--- config.mk ---
export PLATFORM = ihp-sg13g2
export DESIGN_NAME = fetch_unit
export DESIGN_NICKNAME = d
export VERILOG_FILES = /design/src/rtl/fetch_unit_pkg.sv /design/src/rtl/fetch_unit.sv
export SDC_FILE = /design/constraint.sdc
export NUM_CORES = 1
export LEC_CHECK = 0
export BUFFER_PORTS_ARGS = -buffer_cell sg13g2_buf_2
export CAP_MARGIN = 20
export CELL_PAD_IN_SITES_DETAIL_PLACEMENT = 1
export CELL_PAD_IN_SITES_GLOBAL_PLACEMENT = 2
export CORE_UTILIZATION = 36
export CTS_BUF_LIST = sg13g2_buf_4
export DETAILED_ROUTE_END_ITERATION = 7
export PLACE_DENSITY_LB_ADDON = 0.1
export SYNTH_ARGS = -nofsm -noshare
export SYNTH_HDL_FRONTEND = slang
export SYNTH_SLANG_ARGS = --single-unit
export TNS_END_PERCENT = 20
--- constraint.sdc ---
create_clock -name clk -period 1.48 [get_ports clk]
set_input_delay 0.074 -clock clk [delete_from_list [all_inputs] [get_ports clk]]
set_output_delay 0.074 -clock clk [all_outputs]
set_load 0.05 [all_outputs]
--- src/rtl/fetch_unit_pkg.sv ---
// Shared definitions for the instruction fetch unit: FSM state encoding,
// instruction size and the canonical NOP word.
`timescale 1ns/1ps

package fetch_unit_pkg;

    // Fetch FSM states; the encoding is private to the fetch unit.
    typedef enum logic [1:0] {
        ST_FETCH = 2'd0,  // request outstanding (or about to be) for req_addr
        ST_HOLD  = 2'd1,  // IR holds a word waiting for the decoder
        ST_DRAIN = 2'd2   // waiting out a request abandoned by a redirect
    } fetch_state_e;

    localparam logic [31:0] INSN_BYTES = 32'd4;
    localparam logic [31:0] NOP_INSN   = 32'h0000_0013;

endpackage : fetch_unit_pkg

--- src/rtl/fetch_unit.sv ---
// Instruction fetch unit: issues one word-aligned request at a time, latches
// the returned word into IR and holds it until the decoder accepts it.
// Redirects always win; a redirect that arrives while a request is still
// outstanding lets that request drain and drops its data.
// Optional build macro FETCH_MISALIGN_CHECK_EN adds fetch_misaligned /
// fetch_bad_pc and stops fetching after a misaligned redirect target.
`timescale 1ns/1ps

module fetch_unit
    import fetch_unit_pkg::*;
#(
    parameter logic [31:0] RESET_PC = 32'h0000_0000
) (
    input  logic        clk,
    input  logic        rst,
    output logic        imem_req,
    output logic [31:0] imem_addr,
    input  logic        imem_ack,
    input  logic [31:0] imem_rdata,
    output logic [31:0] IR,
    output logic [31:0] ir_pc,
    output logic        ir_valid,
    input  logic        ir_ready,
    input  logic        redirect,
    input  logic [31:0] redirect_pc
`ifdef FETCH_MISALIGN_CHECK_EN
    ,
    output logic        fetch_misaligned,
    output logic [31:0] fetch_bad_pc
`endif
);

    fetch_state_e state_q;
    logic [31:0]  pc_q;
    logic [31:0]  req_addr_q;
    logic [31:0]  ir_q;
    logic [31:0]  ir_pc_q;
    logic         ir_valid_q;

    logic [31:0]  redirect_target;
    logic         fetch_halted;

`ifdef FETCH_MISALIGN_CHECK_EN
    logic         misaligned_q;
    logic [31:0]  bad_pc_q;
    logic         redirect_bad;

    assign redirect_target  = redirect_pc;
    assign redirect_bad     = (redirect_pc[1:0] != 2'b00);
    assign fetch_halted     = misaligned_q;
    assign fetch_misaligned = misaligned_q;
    assign fetch_bad_pc     = bad_pc_q;

    // Misalignment flag: set by a misaligned redirect, cleared by an aligned one.
    always_ff @(posedge clk) begin
        if (rst) begin
            misaligned_q <= 1'b0;
            bad_pc_q     <= 32'h0;
        end else if (redirect) begin
            misaligned_q <= redirect_bad;
            if (redirect_bad) begin
                bad_pc_q <= redirect_pc;
            end
        end
    end
`else
    logic unused_redirect_lsb;

    // Without the checker the low address bits are simply forced to zero.
    assign redirect_target     = {redirect_pc[31:2], 2'b00};
    assign unused_redirect_lsb = ^redirect_pc[1:0];
    assign fetch_halted        = 1'b0;
`endif

    // Request is live in FETCH (unless halted) and always in DRAIN, since the
    // drained request was already on the bus. Reset masks it immediately.
    assign imem_req  = !rst && ((state_q == ST_DRAIN) ||
                                ((state_q == ST_FETCH) && !fetch_halted));
    assign imem_addr = req_addr_q;
    assign IR        = ir_q;
    assign ir_pc     = ir_pc_q;
    assign ir_valid  = ir_valid_q;

    // Fetch FSM with its datapath registers; redirect has priority everywhere.
    // NOTE: all state here uses non-blocking assignments so every register
    // samples pre-edge values and the block order cannot change the result.
    always_ff @(posedge clk) begin
        if (rst) begin
            state_q    <= ST_FETCH;
            pc_q       <= RESET_PC;
            req_addr_q <= RESET_PC;
            ir_q       <= 32'h0;
            ir_pc_q    <= 32'h0;
            ir_valid_q <= 1'b0;
        end else begin
            unique case (state_q)
                ST_FETCH: begin
                    if (redirect) begin
                        pc_q       <= redirect_target;
                        ir_valid_q <= 1'b0;
                        if (imem_req && !imem_ack) begin
                            // Keep the old address on the bus until it is acked.
                            state_q <= ST_DRAIN;
                        end else begin
                            req_addr_q <= redirect_target;
                            state_q    <= ST_FETCH;
                        end
                    end else if (imem_req && imem_ack) begin
                        ir_q       <= imem_rdata;
                        ir_pc_q    <= req_addr_q;
                        ir_valid_q <= 1'b1;
                        pc_q       <= pc_q + INSN_BYTES;
                        state_q    <= ST_HOLD;
                    end
                end
                ST_HOLD: begin
                    if (redirect) begin
                        pc_q       <= redirect_target;
                        req_addr_q <= redirect_target;
                        ir_valid_q <= 1'b0;
                        state_q    <= ST_FETCH;
                    end else if (ir_ready) begin
                        ir_valid_q <= 1'b0;
                        req_addr_q <= pc_q;
                        state_q    <= ST_FETCH;
                    end
                end
                ST_DRAIN: begin
                    if (redirect) begin
                        pc_q       <= redirect_target;
                        ir_valid_q <= 1'b0;
                    end else if (imem_ack) begin
                        // Stale data is dropped; start the redirected stream.
                        req_addr_q <= pc_q;
                        state_q    <= ST_FETCH;
                    end
                end
                default: begin
                    state_q <= ST_FETCH;
                end
            endcase
        end
    end

endmodule : fetch_unit

# Word-level counts from Yosys, hierarchy flattened

Cells that the tools add are included.

Output and inout bits: 98
Word-level logic and storage cells: 58
Flip-flop bits (word level): 131
Input bits: 69

Bitwise gates (word level): 1
$add $sub $neg: 1
Eq/ne operators: 10
Reduce and logical (&&, ||, !) cells: 15
Muxes and demuxes: 25

Operators with widths:

| operator              | count |
|---|---|
| $mux 32               | 9 |
| $pmux 32 s3           | 1 |
| $pmux 32 s2           | 1 |
| $add 32x3->32 const B | 1 |
| $mux 2                | 7 |
| $ne 2x2->1 const B    | 5 |
| $reduce_and 4->1      | 2 |
| $pmux 2 s3            | 1 |
| $reduce_and 3->1      | 2 |
| $reduce_and 6->1      | 1 |
| $mux 1                | 5 |
| $logic_and 1x1->1     | 3 |
| $ne 3x2->1 const B    | 1 |
| $ne 3x3->1 const B    | 1 |
| $pmux 1 s3            | 1 |
| $reduce_bool 3->1     | 1 |
| $eq 2x1->1 const B    | 1 |
| $eq 2x2->1 const B    | 1 |
| $logic_not 1->1       | 2 |
| $logic_not 2->1       | 1 |
| $ne 2x1->1 const B    | 1 |
| $reduce_bool 2->1     | 1 |
| $reduce_or 2->1       | 1 |
| $logic_or 1x1->1      | 1 |
| $not 1->1             | 1 |

# Depth between registers and ports, before layout

Gate-level depths: netlist of the first run.

Word-level depth: 7
Mapped depth: 9
Gate-level depth less buffers: 5

# Worst setup path before layout of the first run

OpenSTA, ideal clock, no wires.

Path kind: register to register
Start: register pc_q[2]
End: register pc_q[28]
Setup time: 0.119 ns
Required time: 1.361 ns
Arrival: 1.163 ns
Path buffers: 4
Period minus slack after synthesis: 1.282 ns
Setup slack: 0.198 ns
Cell stages (with the launch flop): 10
Path through: dfrbpq_1 > buf_16 > and3_1 > buf_2 > and4_1 > buf_2 > and2_1 > buf_2 > mux2_1 > a21o_1

Longest elaborated chain between the ends: 4

RTL lines:

| item                   | RTL line          | source |
|---|---|---|
| from (decl)            | fetch_unit.sv:34  | `logic [31:0] pc_q;` |
| from (signal assigned) | fetch_unit.sv:99  | `pc_q <= redirect_target;` |
| from (signal assigned) | fetch_unit.sv:112 | `pc_q <= pc_q + INSN_BYTES;` |
| from (signal assigned) | fetch_unit.sv:118 | `pc_q <= redirect_target;` |
| $add 32x3->32          | fetch_unit.sv:112 |  |
| $mux 32                | fetch_unit.sv:108 | `end else if (imem_req && imem_ack) begin` |
| $mux 32                | fetch_unit.sv:98  | `if (redirect) begin` |
| $pmux 32 s2            | fetch_unit.sv:96  | `unique case (state_q)` |

No other way between the ends. The select of a mux whose other input is x is not followed.
A chain may end at the register's enable or synchronous reset.

# Final worst setup path of the first run

Start: register pc_q[13]
End: register pc_q[29]

The elaborated chain is that of the path after synthesis.

==> flow_summary.toml, run 1 <==
[finish]
design.final.nets = 1277
drive_above_1_share_pct = 20.30
final_common_cell = "buf_2"
diodes = 0
most-common-layout-cells = "buf_2, nand2_1, dfrbpq_1, tiehi, a21oi_1"
area_growth_pct = 36.81

[clock_tree]
cts.clk_slew.worst_paths_ns = 0.04
cts_tree = "done"
clock_path_buffers = 3
clock_latency_ns = 0.38
cts-root-buf = "buf_4"
cts_buffers = 49
htree_levels = 5
clock_sinks = 127
cts_setup_buffers = 0
post_cts.resized_instances = 0

[timing]
finalWorstSetupSlack_ns = 0.1574
setup_viol = 0
skew_ns = 0.01157
timing.fmax_mhz = 756.1
fin_crit_ns = 1.323
rsz0062_at_grt = "no"
hold_violations = 0
fin_crit_sh_pct = 89.37
tns_ns = 0
drv_fanout = 1
maxSlewHeadroom_pct = 89.03
worstMarginPinSlew_ns = 0.2751
drv_slew = 0

[run_status]
violations = "max-fanout violations"
status = "complete, but fails checks"

[critical_path]
worstSetupStartpointType = "register"
startpoint = "pc_q[13]"
r2r-start = "pc_q[13]"
crit_chain = "and4_1 > and4_1 > nand4_1 > a21o_1 > a221oi_1"
path_buf_inv = 0
path_max_fanout = 6
path_common_cell = "and4_1"
required_ns = 1.72
crit_type = "register to register"
cp_slowest_cell = "and4_1"
critPathMaxStageDelay_ns = 0.27
critPathArrivalTime_ns = 1.56
cp-end-kind = "register"
cp_top_family = "simple AND/OR/NAND/NOR gates"

[drt]
wl_per_cell_um = 26.35
via_per_inst = 5.301
dr.pass1.iters = 4
drtAntennaViolNets = 0
routed_wl_mm = 31.81
drc_errors = 0
num_vias = 6398
dr.first_iter.drc_count = 202

[place]
post-dp-hpwl_mm = 24.35
gp_congestion = 0.4742
dp_slack_ns = 0.1336
io_buffers = 164

[grt]
grt_max_degree = 17
first_global_vias = 7165
antenna_found_initial = 0
track_usage_pct = 8.806
overflow = 0
grt_pass1_wl_mm = 48.73

[pwr]
power.density_nw_per_um2 = 498.0
p_leak_nw = 1014
peakVddDrop_mv = 8.050

[floorplan]
die_area_sq_um = 48150
io_pins = 167
die_x_um = 219.4
num_tap_cells = 0
die_h_um = 219.4
initial_core_util_pct = 36.71
rows = 48
coreArea_sq_um = 33360

[hold_path]
worstHoldStart = "redirect"
hold_class = "primary input to register"

[synth]
yosysWarningCount = 1
post_synth_num_cell_types = 32
seq_area_frac_synth_pct = 50.81
synthCells = 773
ys_ff_latch = 127
synth.avg_cell_area_sq_um = 15.84
synth_flop_cell = "dfrbpq_1"
netlist_area_sq_um = 12250

[flow_run]
timing.max_cap.violations = 0
[cells by family after synthesis]
kind of cell / count (synthesis) / synth area share [%]
other cells: 1 / 0.05927
mux: 38 / 5.631
compound gates: 158 / 12.84
simple gates: 361 / 24.45
flops: 127 / 50.81
buf+inv: 88 / 6.208
[layer usage]
| layer | vias up | share of wire (%) | wire, um | track usage (%) |
|---|---|---|---|---|
| Metal1 | 3461 | - | - | - |
| Metal2 | 2893 | 51 | 16230 | 20.34 |
| Metal3 | 42 | 48 | 15320 | 15.29 |
| Metal4 | 2 | 0.74 | 236 | 0.05491 |
| Metal5 | - | 0.060 | 19 | 0 |
[cells in the mapped netlist (all sizes together), types with 3 or more instances]
| cell type | instances | share of area, % |
|---|---|---|
| or3 | 3 | 0.31 |
| nand2b | 7 | 0.52 |
| nor4 | 8 | 0.80 |
| a21o | 19 | 2.0 |
| a21oi | 89 | 6.6 |
| nand3b | 5 | 0.52 |
| buf | 78 | 5.7 |
| nand3 | 16 | 1.2 |
| o21ai | 31 | 2.3 |
| a22oi | 9 | 0.80 |
| and4 | 6 | 0.71 |
| dfrbpq | 127 | 51 |
| nand4 | 9 | 0.80 |
| nor2 | 87 | 5.2 |
| and3 | 8 | 0.83 |
| nand2 | 147 | 8.7 |
| nor3 | 37 | 2.8 |
| nor2b | 7 | 0.52 |
| a221oi | 10 | 1.2 |
| and2 | 17 | 1.3 |
| inv | 10 | 0.46 |
| or2 | 4 | 0.30 |
| mux2 | 38 | 5.6 |
[layout make-up]
| type | count | area [sq um] |
|---|---|---|
| clock inverters | 1 | 5.443 |
| clock buffers | 49 | 711.2 |
| inverters | 10 | 56.25 |
| fillers | 2364 | 16600 |
| repair buffers | 336 | 3580 |
| multi-input cells | 557 | 5256 |
| flip-flops and latches | 127 | 6222 |
| tie cells | 127 | 921.7 |
[final timing paths]
path | to | slack [ns] | cells after the start
worst max-delay path | pc_q[29] | 0.16 | 5
worst min-delay path | pc_q[22] | 0.03 | 3
worst max register to register | pc_q[29] | 0.16 | 5
worst min register to register | ir_pc[21] | 0.30 | 2
[flip-flops by register name (all words and copies together) (netlist names)]
register and count:
state_q 2, IR 32, ir_pc 31, ir_valid 1, imem_addr 31, pc_q 30
[what timing repair did]
action,in CTS,in global routing
hold endpoints to repair,70,1
hold buffers,66,1
setup endpoints to repair,0,1
[through the flow]
step | hold slack [ns] | utilization [%] | instances | area, sq um | power (W)
after floorplan | 0.1798 | - | 899 | 13160 | 0.005728
after global placement | 0.2453 | 44.79 | 1090 | 14940 | 0.006132
after detailed placement | 0.2501 | 44.79 | 1090 | 14940 | 0.006141
after CTS | 0.007186 | 50.17 | 1206 | 16740 | 0.008414
after global routing | 0.01285 | 50.22 | 1207 | 16750 | 0.008703
final | 0.03410 | 50.22 | 1207 | 16750 | 0.008343
[tightest hold or removal path, stage by stage]
cell	delay (ns)
buf_2	0.10
a221oi_1	0.10
nand3b_1	0.10
[power by group]
part,internal (W),total [W],switching [W]
Sequential,0.00489,0.00500,0.000110
Combinational,0.000498,0.00120,0.000702
Clock,0.00121,0.00215,0.000938
Total,0.00659,0.00834,0.00175
(Power assumes the default switching activity.)
==> run 2, diff against run 1 <==
Settings changed: BUFFER_PORTS_ARGS -buffer_cell sg13g2_buf_2 to default, CORE_UTILIZATION 36 to 40, DONT_BUFFER_PORTS from default to 1.
==> flow_summary.toml, run 2 (synthesis gave the netlist of run 1 again) <==
[run_status]
status = "complete, but fails checks"
violations = "max-fanout violations"

[drt]
via_per_inst = 5.801
drtAntennaViolNets = 0
drc_errors = 0
dr.first_iter.drc_count = 264
wl_per_cell_um = 30.16
dr.pass1.iters = 4
num_vias = 6010
routed_wl_mm = 31.25

[finish]
most-common-layout-cells = "nand2_1, tiehi, dfrbpq_1"
fin_util_pct = 51.67
final_common_cell = "nand2_1"
regArea_sq_um = 6225
multi_input_comb_area_sq_um = 5278
area_growth_pct = 25.06
stdcell_count = 1036
largest_reg_flops = 32
design.final.nets = 1106
diodes = 0
fillers = 2024
drive_above_1_share_pct = 8.591

[flow_run]
timing.max_cap.violations = 0

[pwr]
power.density_nw_per_um2 = 534.9
peakVddDrop_mv = 21.52
total_power_w = 0.008192
p_leak_nw = 878.8

[place]
post-place-cells = 906
gp_congestion = 0.5370
post-dp-hpwl_mm = 23.34
io_buffers = 0

[floorplan]
die_area_sq_um = 44090
coreArea_sq_um = 29640
rows = 45
initial_core_util_pct = 41.32
io_pins = 167
die_x_um = 210.0
num_tap_cells = 0
die_h_um = 210.0

[timing]
setup_viol = 0
skew_ns = 0.008183
drv_fanout = 2
rsz0062_at_grt = "yes"
hold_violations = 0
fin_crit_sh_pct = 92.20
timing.fmax_mhz = 732.9
maxSlewHeadroom_pct = 82.70
fin_crit_ns = 1.364
drv_slew = 0
worstMarginPinSlew_ns = 0.4337

[clock_tree]
cts-root-buf = "buf_4"
cts.clk_slew.worst_paths_ns = 0.04
htree_levels = 5
clock_latency_ns = 0.39
cts_tree = "done"
clock_sinks = 127
cts_buffers = 49
clock_path_buffers = 3

[critical_path]
crit_chain = "dlygate4sd3_1 > buf_2 > or3_1 > or2_2 > buf_8 > buf_8 > nand2_1 > a21oi_1 > dlygate4sd3_1"
r2r_setup_slack_ns = 0.12
critPathMaxStageDelay_ns = 0.39
crit_type = "primary input to register"
rr_endpoint = "ir_pc[25]"
critPathArrivalTime_ns = 1.63
ff2ff_path_depth = 7
worstSetupStartpointType = "primary input"
r2r-start = "state_q[1]"
path_max_fanout = 8
required_ns = 1.75
worstSetupEndpoint = "ir_pc[25]"
cp_slowest_cell = "dlygate4sd3_1"
startpoint = "redirect"
cp-end-kind = "register"

[grt]
grt_max_degree = 121
track_usage_pct = 9.299
antenna_found_initial = 0
grt_pass1_wl_mm = 46.83
first_global_vias = 6424
overflow = 0

[hold_path]
hold_class = "primary input to register"
run 2: changes by cell type in the layout (fill, tap and decap cells not counted), moves of 2 or more:
cell           previous run  this run
buf_1                    77        60
buf_2                   178        17
buf_8                    12         9
dfrbpq_1                127       125
dfrbpq_2                  0         2
dlygate4sd3_1            67        75
run 2: worst max-delay path: cells and delay by family:
family | cells | cell delay (ns)
AO/OA/AOI/OAI | 1 | 0.07
buffers and inverters | 5 | 1.08
AND/OR/NAND/NOR | 3 | 0.39
run 2: power breakdown:
group / internal [W] / switching [W]
clock: 0.00121 / 0.000926
combinational: 0.000389 / 0.000424
sequential: 0.00489 / 0.000357
total: 0.00648 / 0.00171
run 2: final cells by class:
cell class | count | area share, %
flip-flops and latches | 127 | 40.65
tie cells | 127 | 6.019
multi-input cells | 557 | 34.47
clock inverters | 1 | 0.03555
inverters | 10 | 0.3673
repair buffers | 165 | 13.82
clock buffers | 49 | 4.645
run 2: timing repair:
action	4_1_cts	5_1_grt
setup buffers	0	3
endpoints found under the hold margin	126	109
hold buffers	54	22
resized for setup	0	8
setup endpoints to repair	0	12
run 2: metal layers:
layer	vias up	routed length, um	track usage [%]	part of all wire (%)
Metal3	62	14340	15.47	46
Metal4	0	401	0.1696	1.3
Metal1	3121	-	-	-
Metal5	-	0	0	0
Metal2	2827	16500	22.26	53
run 2: how the worst min path moves through the flow:
stage / cells after the start / end / from / slack, ns
6_report: 4 / pc_q[23] / rst / 0.02
3_5_place_dp: 1 / ir_valid / redirect / 0.18
5_1_grt: 4 / pc_q[23] / rst / 0.01
3_3_place_gp: 1 / ir_valid / redirect / 0.18
2_1_floorplan: 2 / IR[0] / imem_rdata[0] / 0.18
4_1_cts: 1 / IR[19] / rst / -0.22
run 2: stage by stage:
| stage | hold slack, ns | setup WS, ns | TNS, ns | area [sq um] |
|---|---|---|---|---|
| 6_report | 0.02463 | 0.1155 | 0 | 15310 |
| 2_1_floorplan | 0.1798 | 0.1983 | 0 | 13160 |
| 3_5_place_dp | 0.1767 | 0.09538 | 0 | 13270 |
| 5_1_grt | 0.01323 | -0.002364 | -0.002364 | 15310 |
| 4_1_cts | -0.2220 | 0.02182 | 0 | 14860 |
| 3_3_place_gp | 0.1753 | 0.1284 | 0 | 13270 |
==> run 3, diff against run 2 <==
Settings changed: GPL_TIMING_DRIVEN from default to 0, HOLD_SLACK_MARGIN from default to 0.03.
==> flow_summary.toml, run 3 (synthesis gave the netlist of run 1 again) <==
[run_status]
status = "complete, but fails checks"
violations = "max-fanout violations"

[timing]
fin_crit_ns = 1.398
skew_ns = 0.01125
worstMarginPinSlew_ns = 0.5507
timing.fmax_mhz = 715.4
rsz0062_at_grt = "no"
fin_crit_sh_pct = 94.45
drv_fanout = 1
hold_violations = 0
drv_slew = 0
tns_ns = 0
finalWorstSetupSlack_ns = 0.08209
maxSlewHeadroom_pct = 78.04
setup_viol = 0

[drt]
dr.first_iter.drc_count = 332
routed_wl_mm = 35.04
drtAntennaViolNets = 0
wl_per_cell_um = 32.35
drc_errors = 0
num_vias = 6362
dr.pass1.iters = 4
via_per_inst = 5.874

[critical_path]
path_buf_inv = 4
crit_type = "register to register"
crit_chain = "buf_16 > and3_1 > buf_4 > nand4_1 > buf_2 > buf_1 > nor4_2 > mux2_1 > a21o_1"
critPathMaxStageDelay_ns = 0.21
path_max_fanout = 8
cp-end-kind = "register"
worstSetupStartpointType = "register"
cp_slowest_cell = "dfrbpq_2"
critPathArrivalTime_ns = 1.68
required_ns = 1.76
cp_top_family = "buffers and inverters"

[finish]
regArea_sq_um = 6225
largest_reg_flops = 32
area_growth_pct = 29.31
most-common-layout-cells = "nand2_1, tiehi, dfrbpq_1"
final_common_cell = "nand2_1"
fin_util_pct = 53.43
stdcell_area_sq_um = 15830
diodes = 0
design.final.nets = 1153
drive_above_1_share_pct = 11.63
multi_input_comb_area_sq_um = 5305
fillers = 2017

[floorplan]
initial_core_util_pct = 41.32
num_tap_cells = 0
io_pins = 167
die_x_um = 210.0
coreArea_sq_um = 29640
die_area_sq_um = 44090
rows = 45
die_h_um = 210.0

[clock_tree]
htree_levels = 5
cts_tree = "done"
clock_path_buffers = 3
cts.clk_slew.worst_paths_ns = 0.05
clock_sinks = 127
clock_latency_ns = 0.40
cts_buffers = 49
cts-root-buf = "buf_4"

[grt]
track_usage_pct = 10.50
antenna_found_initial = 0
grt_pass1_wl_mm = 51.93
grt_max_degree = 17
overflow = 0
first_global_vias = 6884

[hold_path]
hold_class = "primary input to register"

[flow_run]
timing.max_cap.violations = 0

[place]
io_buffers = 0
place_area_sq_um = 13540
dp_slack_ns = -0.6609
post-dp-hpwl_mm = 27.32
gp_congestion = 0.5387

[pwr]
power.density_nw_per_um2 = 527.1
p_leak_nw = 846.3
peakVddDrop_mv = 8.182
run 3: changes by cell type in the layout (fill, tap and decap cells not counted), moves of 2 or more:
cell           change
nor2_2             +2
nand2_1            -2
buf_2             +12
buf_1             +25
nor2_1             -2
nand2_2            +2
buf_4             +10
buf_8              +8
dlygate4sd3_1      -8
run 3: area by class of cell:
class / instances / area share [%]
sequential: 127 / 39.31
clock inverter: 1 / 0.03438
tie: 127 / 5.821
inverter: 10 / 0.3552
timing repair buffer: 137 / 11.73
multi-input combinational: 557 / 33.51
clock buffer: 49 / 4.492
buffer: 75 / 4.744
run 3: worst reg2reg max path, delay by kind of cell, from the launching register on:
| family | cells | stage delay [ns] |
|---|---|---|
| buffers and inverters | 4 | 0.43 |
| AND/OR/NAND/NOR | 3 | 0.34 |
| flip-flops | 1 | 0.21 |
| multiplexers | 1 | 0.20 |
| AO/OA/AOI/OAI | 1 | 0.11 |
run 3: timing repair:
action,CTS,global route
setup buffers,4,14
gates resized for setup,50,33
hold buffers,66,1
endpoints found under the hold margin,95,1
pin swaps,5,11
setup endpoints to repair,117,104
gates cloned,0,0
run 3: power breakdown:
| part | internal [W] | switching, W | total [W] |
|---|---|---|---|
| Sequential | 0.00489 | 0.000343 | 0.00523 |
| Combinational | 0.000439 | 0.000505 | 0.000944 |
| Clock | 0.00121 | 0.000964 | 0.00217 |
run 3: metal layers:
metal,global-route usage [%],routed length [um],vias up
Metal1,-,-,3229
Metal2,25.58,18370,3042
Metal3,17.10,15920,87
Metal4,0.2195,715,4
Metal5,0,25,-
run 3: worst paths after layout:
kind | start | end | slack, ns | depth (start not counted)
worst min register to register | pc_q[15] | pc_q[15] | 0.34 | 2
worst max register to register | pc_q[2] | pc_q[25] | 0.08 | 9
worst max-delay path | pc_q[2] | pc_q[25] | 0.08 | 9
worst min-delay path | rst | pc_q[21] | 0.04 | 4
run 3: through the flow:
step	power (W)	hold WS, ns	cells
CTS	0.008318	0.03624	1069
global placement	0.005947	0.1818	899
floorplan	0.005728	0.1798	899
detailed placement	0.006025	0.1869	951
global route	0.008638	0.03208	1083
finish	0.008346	0.03509	1083
